==> config.mk <==
export PLATFORM = asap7
export DESIGN_NAME = resource_arbiter
export DESIGN_NICKNAME = d
export VERILOG_FILES = /design/src/rtl/resource_arbiter_pkg.sv /design/src/rtl/resp_tag_pipe.sv /design/src/rtl/resource_arbiter.sv
export SDC_FILE = /design/constraint.sdc
export NUM_CORES = 1
export LEC_CHECK = 0
export ABC_AREA = 0
export BUFFER_PORTS_ARGS = -buffer_cell BUFx3_ASAP7_75t_R
export CAP_MARGIN = 20
export CORE_UTILIZATION = 33
export CORNER = BC
export CTS_BUF_LIST = BUFx4_ASAP7_75t_R BUFx8_ASAP7_75t_R
export DETAILED_ROUTE_END_ITERATION = 8
export PLACE_DENSITY_LB_ADDON = 0.15
export SKIP_CTS_REPAIR_TIMING = 1
export SYNTH_ARGS = -nofsm -noshare
export SYNTH_HDL_FRONTEND = slang
export SYNTH_SLANG_ARGS = --single-unit
==> constraint.sdc <==
# times in ps, capacitances in fF
create_clock -name clk -period 175 [get_ports clk]
set_input_delay 8.75 -clock clk [delete_from_list [all_inputs] [get_ports clk]]
set_output_delay 8.75 -clock clk [all_outputs]
set_load 5 [all_outputs]
==> src/rtl/resource_arbiter_pkg.sv <==
// Shared constants, owner-index width helper and FSM states for resource_arbiter.
package resource_arbiter_pkg;

   localparam int unsigned DEF_NUM_REQ  = 4;
   localparam int unsigned DEF_DATA_W   = 32;
   localparam int unsigned DEF_RES_LAT  = 2;
   localparam int unsigned DEF_MAX_HOLD = 8;

   // Owner index width; a single requester still needs one bit of tag.
   function automatic int unsigned owner_w(input int unsigned n);
      return (n <= 1) ? 1 : $clog2(n);
   endfunction

   typedef enum logic [0:0] {
      IDLE  = 1'b0,
      GRANT = 1'b1
   } state_t;

endpackage

==> src/rtl/resp_tag_pipe.sv <==
// Fixed-latency valid/tag shift register that follows transfers through the shared resource.
module resp_tag_pipe #(
   parameter int unsigned LAT   = 2,
   parameter int unsigned TAG_W = 2
) (
   input  logic             clk,
   input  logic             rst_n,
   input  logic             i_valid,
   input  logic [TAG_W-1:0] i_tag,
   output logic             o_valid,
   output logic [TAG_W-1:0] o_tag,
   output logic             o_any_valid
);

   logic [LAT-1:0]            r_valid;
   logic [LAT-1:0][TAG_W-1:0] r_tag;

   always_ff @(posedge clk or negedge rst_n) begin
      if (!rst_n) begin
         r_valid <= '0;
         r_tag   <= '0;
      end else begin
         r_valid[0] <= i_valid;
         r_tag[0]   <= i_tag;
         for (int i = 1; i < LAT; i++) begin
            r_valid[i] <= r_valid[i-1];
            r_tag[i]   <= r_tag[i-1];
         end
      end
   end

   assign o_valid     = r_valid[LAT-1];
   assign o_tag       = r_tag[LAT-1];
   assign o_any_valid = |r_valid;

endmodule

==> src/rtl/resource_arbiter.sv <==
// Round-robin arbiter with bounded hold in front of a fixed-latency shared resource;
// responses are routed back to their owner with a one-hot valid.
module resource_arbiter
   import resource_arbiter_pkg::*;
#(
   parameter int unsigned NUM_REQ  = DEF_NUM_REQ,
   parameter int unsigned DATA_W   = DEF_DATA_W,
   parameter int unsigned RES_LAT  = DEF_RES_LAT,
   parameter int unsigned MAX_HOLD = DEF_MAX_HOLD
) (
   input  logic                      clk,
   input  logic                      reset,
   input  logic [NUM_REQ-1:0]        req,
   input  logic [NUM_REQ*DATA_W-1:0] req_data,
   output logic [NUM_REQ-1:0]        grant,
   output logic [DATA_W-1:0]         res_in,
   output logic                      res_in_valid,
   input  logic [DATA_W-1:0]         res_out,
   output logic [DATA_W-1:0]         rsp_data,
   output logic [NUM_REQ-1:0]        rsp_valid,
   output logic                      busy
);

   localparam int unsigned OWNER_W = owner_w(NUM_REQ);
   localparam int unsigned HOLD_W  = (MAX_HOLD <= 1) ? 1 : $clog2(MAX_HOLD);
   localparam logic [HOLD_W-1:0]  HOLD_LAST = HOLD_W'(MAX_HOLD - 1);
   localparam logic [OWNER_W-1:0] RR_INIT   = OWNER_W'(NUM_REQ - 1);

   state_t               r_state, w_state_nxt;
   logic [NUM_REQ-1:0]   r_grant, w_grant_nxt;
   logic [OWNER_W-1:0]   r_owner, w_owner_nxt;
   logic [OWNER_W-1:0]   r_rr_ptr, w_rr_nxt;
   logic [HOLD_W-1:0]    r_hold, w_hold_nxt;
   logic [OWNER_W:0]     w_pick;
   logic                 w_xfer;
   logic                 w_others;
   logic [DATA_W-1:0]    w_res_in;
   logic                 w_tag_valid;
   logic [OWNER_W-1:0]   w_tag_owner;
   logic                 w_tag_any;

   function automatic logic [NUM_REQ-1:0] onehot(input logic [OWNER_W-1:0] idx);
      return {{(NUM_REQ-1){1'b0}}, 1'b1} << idx;
   endfunction

   // First set bit of mask scanning from ptr+1 with wrap; MSB of the result flags a hit.
   function automatic logic [OWNER_W:0] rr_pick(input logic [NUM_REQ-1:0] mask,
                                                input logic [OWNER_W-1:0] ptr);
      logic               found;
      logic [OWNER_W-1:0] sel;
      logic [NUM_REQ-1:0] sh;
      int unsigned        idx;
      found = 1'b0;
      sel   = '0;
      for (int unsigned i = 1; i <= NUM_REQ; i++) begin
         idx = (32'(ptr) + i) % NUM_REQ;
         sh  = mask >> idx;
         if (!found && sh[0]) begin
            found = 1'b1;
            sel   = OWNER_W'(idx);
         end
      end
      return {found, sel};
   endfunction

   assign w_xfer   = |(req & r_grant);
   assign w_others = |(req & ~r_grant);

   always_ff @(posedge clk or negedge reset) begin
      if (!reset) begin
         r_state  <= IDLE;
         r_grant  <= '0;
         r_owner  <= '0;
         r_rr_ptr <= RR_INIT;
         r_hold   <= '0;
      end else begin
         r_state  <= w_state_nxt;
         r_grant  <= w_grant_nxt;
         r_owner  <= w_owner_nxt;
         r_rr_ptr <= w_rr_nxt;
         r_hold   <= w_hold_nxt;
      end
   end

   always_comb begin
      w_state_nxt = r_state;
      w_grant_nxt = r_grant;
      w_owner_nxt = r_owner;
      w_rr_nxt    = r_rr_ptr;
      w_hold_nxt  = r_hold;
      w_pick      = '0;
      case (r_state)
         IDLE: begin
            w_pick     = rr_pick(req, r_rr_ptr);
            w_hold_nxt = '0;
            if (w_pick[OWNER_W]) begin
               w_state_nxt = GRANT;
               w_owner_nxt = w_pick[OWNER_W-1:0];
               w_grant_nxt = onehot(w_pick[OWNER_W-1:0]);
            end else begin
               w_grant_nxt = '0;
            end
         end
         GRANT: begin
            // Owner is masked out so an expired hold always moves to someone else.
            w_pick = rr_pick(req & ~r_grant, r_owner);
            if (w_xfer && ((r_hold != HOLD_LAST) || !w_others)) begin
               if (r_hold != HOLD_LAST) begin
                  w_hold_nxt = r_hold + HOLD_W'(1);
               end
            end else if (w_pick[OWNER_W]) begin
               w_rr_nxt    = r_owner;
               w_owner_nxt = w_pick[OWNER_W-1:0];
               w_grant_nxt = onehot(w_pick[OWNER_W-1:0]);
               w_hold_nxt  = '0;
            end else begin
               w_state_nxt = IDLE;
               w_grant_nxt = '0;
               w_hold_nxt  = '0;
            end
         end
         default: begin
            w_state_nxt = IDLE;
            w_grant_nxt = '0;
            w_hold_nxt  = '0;
         end
      endcase
   end

   always_comb begin
      w_res_in = '0;
      for (int i = 0; i < NUM_REQ; i++) begin
         if (r_grant[i]) begin
            w_res_in = w_res_in | req_data[i*DATA_W +: DATA_W];
         end
      end
   end

   resp_tag_pipe #(
      .LAT   (RES_LAT),
      .TAG_W (OWNER_W)
   ) u_tag_pipe (
      .clk         (clk),
      .rst_n       (reset),
      .i_valid     (w_xfer),
      .i_tag       (r_owner),
      .o_valid     (w_tag_valid),
      .o_tag       (w_tag_owner),
      .o_any_valid (w_tag_any)
   );

   assign grant        = r_grant;
   assign res_in       = w_res_in;
   assign res_in_valid = w_xfer;
   assign rsp_data     = res_out;
   assign rsp_valid    = w_tag_valid ? onehot(w_tag_owner) : '0;
   assign busy         = (|r_grant) | w_tag_any;

endmodule

# Word level (Yosys, flattened, before mapping)
# Index checks and enable logic that the tools add are counted.
[totals]
reg_bits = 18
output_inout_bits = 74
inputBits = 166
[op_classes]
n_mux = 46
n_reduce_logical = 21
n_shift = 11
n_addsub = 9
eq_ne = 5
bitwise = 9
[ops]
columns = ["operator", "n"]
rows = [
  ["32-bit 2-to-1 mux", 4],
  ["32-bit bitwise OR", 3],
  ["4-bit by 2-bit right shift with 1-bit output", 8],
  ["2-bit 2-to-1 mux", 13],
  ["1-bit 2-to-1 mux", 19],
  ["4-bit 2-to-1 mux", 4],
  ["4-bit OR reduction", 3],
  ["1-bit by 2-bit << shifter with 4-bit output (first input constant)", 3],
  ["2-bit by 1-bit adder with 2-bit output (second input constant)", 4],
  ["2-bit adder (second input constant)", 4],
  ["4-bit AND", 2],
  ["4-bit one-hot mux with 2 select lines", 1],
  ["1-bit logical AND", 7],
  ["1-bit logical NOT", 7],
  ["3-bit 2-to-1 mux", 2],
  ["3-bit inequality test (second input constant)", 2],
  ["3-bit one-hot mux with 2 select lines", 1],
  ["3-bit AND reduction", 2],
  ["2-bit by 1-bit inequality test with 1-bit output (second input constant)", 2],
  ["4-bit inverter", 1],
  ["2-bit one-hot mux with 2 select lines", 1],
  ["3-bit by 1-bit adder with 3-bit output (second input constant)", 1],
  ["2-bit inequality test (second input constant)", 1],
  ["1-bit inverter", 2],
  ["4 further kinds", 4],
]

# Depth between registers and ports, before layout
[logic_depth]
depth_word = 21
mapped_depth = 7
mapped_depth_nobuf = 5

# Modules after synthesis
# From an unflattened synthesis, not the netlist that was laid out.
[unflattened]
hier_cells = 237
area_unflattened_um2 = 29.277
[by_module_without_submodules]
columns = ["mod", "instances", "seq_area_each_um2", "area_each_um2", "cells_per_inst"]
rows = [
  ["resource_arbiter", 1, 4.549, 26.317, 221],
  ["resp_tag_pipe", 1, 2.274, 2.960, 16],
]

# Worst setup path before layout
# No wires, ideal clock.
[synth_path]
path_type = "register to register"
start = "register r_grant[3], in the netlist grant[3]"
end = "register r_owner[0]"
t_arrival_ps = 180.9
path_buffers = 0
path_stages_with_launch = 6
path_slack_ps = -11.8
setup_time_ps = 5.9
period_less_slack_ps = 186.8
path_cell_list = "DFFASRHQNx1 -> INVx2 -> AOI22x1 -> AOI211x1 -> OR3x2 -> OA211x2"
[synth_via]
elab_chain_len = 20
word_cells_on_any_way = 37
classes_between = "eq/ne (2); shift (4); mux (16); bitwise (3); reduce/logical (12)"
[synth_rtl]
columns = ["item", "line", "text"]
rows = [
  ["from (decl)", "resource_arbiter.sv:30", "logic [NUM_REQ-1:0] r_grant, w_grant_nxt;"],
  ["from (signal assigned)", "resource_arbiter.sv:78", "r_grant <= w_grant_nxt;"],
  ["4-bit inverter", "resource_arbiter.sv:67, resource_arbiter.sv:106", ""],
  ["4-bit AND", "resource_arbiter.sv:67, resource_arbiter.sv:106", ""],
  ["4-bit by 2-bit right shift with 1-bit output", "resource_arbiter.sv:57", "sh = mask >> idx;"],
  ["1-bit 2-to-1 mux", "resource_arbiter.sv:58", "if (!found && sh[0]) begin"],
  ["1-bit 2-to-1 mux", "resource_arbiter.sv:92", "case (r_state)"],
  ["1-bit logical NOT", "resource_arbiter.sv:58", ""],
  ["1-bit logical AND", "resource_arbiter.sv:58", ""],
  ["1-bit 2-to-1 mux", "resource_arbiter.sv:58", ""],
  ["[4 not listed]", "n/a", ""],
  ["1-bit 2-to-1 mux", "resource_arbiter.sv:92", ""],
  ["1-bit logical NOT", "resource_arbiter.sv:58", ""],
  ["1-bit logical AND", "resource_arbiter.sv:58", ""],
  ["2-bit 2-to-1 mux", "resource_arbiter.sv:58", ""],
  ["2-bit 2-to-1 mux", "resource_arbiter.sv:92", ""],
  ["2-bit 2-to-1 mux", "resource_arbiter.sv:111", "end else if (w_pick[OWNER_W]) begin"],
  ["2-bit 2-to-1 mux", "resource_arbiter.sv:107", "if (w_xfer && ((r_hold != HOLD_LAST) || !w_others)) begin"],
  ["2-bit one-hot mux with 2 select lines", "resource_arbiter.sv:92", ""],
  ["to (signal assigned)", "resource_arbiter.sv:79", "r_owner <= w_owner_nxt;"],
  ["to (decl)", "resource_arbiter.sv:31", "logic [OWNER_W-1:0] r_owner, w_owner_nxt;"],
]
# Parallel ways exist; a longest one is shown, timed or not. The select of a mux whose other input is x is not followed.
# A chain may end at the register's enable or synchronous reset.

# Worst setup path after layout
[layout_path]
start = "register r_grant[2], in the netlist grant[2]"
end = "register r_owner[0]"
# Same word-level chain as after synthesis.

==> summary.md <==
| Metric | Value |
|---|---|
| FILL cells | `434` |
| Worst setup margin | `-20.47 ps` |
| Ys flop type | `DFFASRHQNx1` |
| Skew final | `2.244 ps` |
| Largest net degree at the start of global routing | `35` |
| Gr ovfl total | `0` |
| Io pins | `240` |
| Worst-path clk slew | `16 ps` |
| Die area | `126.7 um^2` |
| Buffers added on ports | `175` |
| Crit. End Element | `register` |
| Startpoint types | `register` |
| Wire length of the first global-routing pass | `1567 um` |
| Mapped cell area | `28.29 um^2` |
| Starting Density | `34.58%` |
| Clock buffer depth | `2` |
| Failing checks | `negative hold slack, negative setup slack` |
| Yosys reg bits | `18` |
| Mapped Avg Cell Area | `0.1274 um^2` |
| Residual DRC | `0` |
| Initial DRC Count | `107` |
| ANT nets after route | `0` |
| Post-synth ARST share | `100.0%` |
| Status | `complete, but fails checks` |
| Vias in the first global route | `2940` |
| Final hold viol count | `12` |
| Vias per cell | `6.979` |
| Crit path kind | `register to register` |
| WL M3 | `471 um` |
| Arrival time at the worst endpoint | `230 ps` |
| Lkg Pwr | `0.02726 uW` |
| Maxcap violations | `0` |
| Drt total wl | `1165 um` |
| Core ar. | `81.79 um^2` |
| Total track usage | `9.798%` |
| Fmax | `5.116 GHz` |
| M2 wire length | `325 um` |
| Pins Over Slew Limit | `0` |
| Clock latency at the later pin of the worst-skew pair | `39 ps` |
| Die Y | `11.26 um` |
| Shortest period the worst path allows | `195.5 ps` |
| CTS H-tree lvls | `1` |
| Area of the multi-input gates | `17.12 um^2` |
| Worst endpoint required time | `210 ps` |
| Count leader, synth | `BUFx2` |
| Crit Path Max Fanout | `7` |
| Tcrit/Tclk final | `111.7%` |
| Syn-to-layout area delta | `69.54%` |
| Nets | `576` |
| Leading area contributor after synthesis | `DFFASRHQNx1` |
| Synth top area share | `24.12%` |
| Via count | `3315` |
| Synth cell types | `31` |
| Ant. Diodes | `0` |
| DP Wirelength | `910.6 um` |
| Largest cells by area after synthesis | `DFFASRHQNx1 (24%), AO221x1 (18%), AO22x1 (16%), BUFx2 (12%), INVx1 (2.5%)` |
| Final setup TNS | `-704.7 ps` |
| Register area share after synthesis | `24.12%` |
| Flip-flop and latch area | `6.823 um^2` |
| Layout cell share with drive strength beyond 1 | `61.37%` |
| Per-cell routed wire length | `2.453 um` |
| Hold crit path type | `primary input to asynchronous set/reset pin` |
| Synth warn | `1` |
| Row cnt | `33` |
| Hold slack | `-2.021 ps` |
| # clock sinks | `18` |
| Die Width | `11.26 um` |
| TritonCTS clock tree | `done` |
| Pwr/cell area | `45040 mW/mm^2` |
| Routed wl M4 | `229 um` |
| Unrepaired setup endpoints after global routing | `true` |
| Max_slew headroom | `81.50%` |
| Final setup violation count | `45` |
| Maximum vdd drop | `0.01048 V` |
| Worst-Margin Slew | `59.20 ps` |
| Total CTS buffers | `3` |
| Clock root buffer | `BUFx4` |
| Synth top cells by count | `BUFx2 (45), AO221x1 (35), AO22x1 (35)` |
| Post-Synthesis Cells | `222` |
| DRT Pass-1 Iters | `4` |
| GPL Wtd Cong | `0.5303` |
-- cell families after synthesis --
family                 count (synthesis)  share of synthesized area (%)
other                                  1                         0.1546
buffers and inverters                 67                          15.82
and+or+nand+nor                       36                          12.01
DFF                                   18                          24.12
AOI/OAI and AO/OA                    100                          47.89
-- metal layers --
layer | part of all wire [%] | track usage, % | vias up
M1 | - | - | 1200
M2 | 28 | 20.72 | 1613
M3 | 40 | 17.33 | 339
M4 | 20 | 4.551 | 149
M5 | 11 | 5.529 | 14
M6 | 0.52 | 0.6154 | 0
M7 | 0 | 0 | -
-- sequential cells by signal, summed over array words and instances (netlist names) --
register / cells
u_tag_pipe.o_tag: 2
u_tag_pipe.r_tag: 2
r_hold: 3
r_owner: 2
grant: 4
u_tag_pipe.r_valid: 2
r_rr_ptr: 2
r_state: 1
-- critical path, cell delays in order, from the launching register on --
cell	delay, ps
DFFASRHQNx1	44
BUFx3	18
INVx4	9
BUFx3	15
AOI22x1	15
AOI211x1	18
BUFx6f	19
OR3x2	27
OA211x2	23
-- layout by cell type, fill, tap and decap left out, types with 5 or more instances in the layout --
| master | instances |
|---|---|
| NAND2x1 | 5 |
| AO221x1 | 35 |
| TIEHIx1 | 18 |
| AND3x1 | 7 |
| AO21x1 | 5 |
| BUFx3 | 198 |
| INVx1 | 16 |
| AO22x2 | 5 |
| OA21x2 | 6 |
| AO22x1 | 31 |
| DFFASRHQNx1 | 18 |
| BUFx12f | 5 |
| BUFx4 | 5 |
| AND2x2 | 5 |
| BUFx6f | 6 |
-- per-stage QoR --
stage / setup WS (ps) / total power [uW] / cell area [um^2] / instances / util [%]
detailed placement: -12.21 / 1849 / 44.56 / 454 / 54.47
finish: -20.47 / 2160 / 47.95 / 475 / 58.63
CTS: -46.12 / 1966 / 45.04 / 458 / 55.06
global route: -25.01 / 2225 / 47.95 / 475 / 58.63
floorplan: -11.18 / 1359 / 29.03 / 239 / -
global placement: -10.26 / 1845 / 44.56 / 454 / 54.47
-- power by group --
group	switching [uW]	internal [uW]	total [uW]
sequential	61.8	251	313
combinational	843	887	1730
clock	50.1	66.7	117
-- cell type report --
| class | instances | share of cell area, % |
|---|---|---|
| timing repair buffer | 213 | 41.41 |
| multi-input combinational | 136 | 35.69 |
| sequential | 18 | 14.23 |
| tap | 66 | 4.013 |
| inverter | 20 | 2.007 |
| tie | 18 | 1.642 |
| clock buffer | 4 | 1.003 |
-- path summary, 6_finish.rpt --
| kind | cells past startpoint | startpoint | end | slack [ps] |
|---|---|---|---|---|
| worst max-delay path | 8 | grant[2] | r_owner[0] | -20 |
| worst min-delay path | 3 | reset | r_owner[1] | -2 |
| worst max register to register | 8 | grant[2] | r_owner[0] | -20 |
| worst min register to register | 1 | u_tag_pipe.r_tag[1] | u_tag_pipe.o_tag[1] | 31 |
| max in group asynchronous | 3 | reset | r_rr_ptr[1] | 148 |
| min in group clk | 4 | req[2] | u_tag_pipe.r_valid[0] | 6 |
Note: power is estimated with default switching activity, not from simulation.
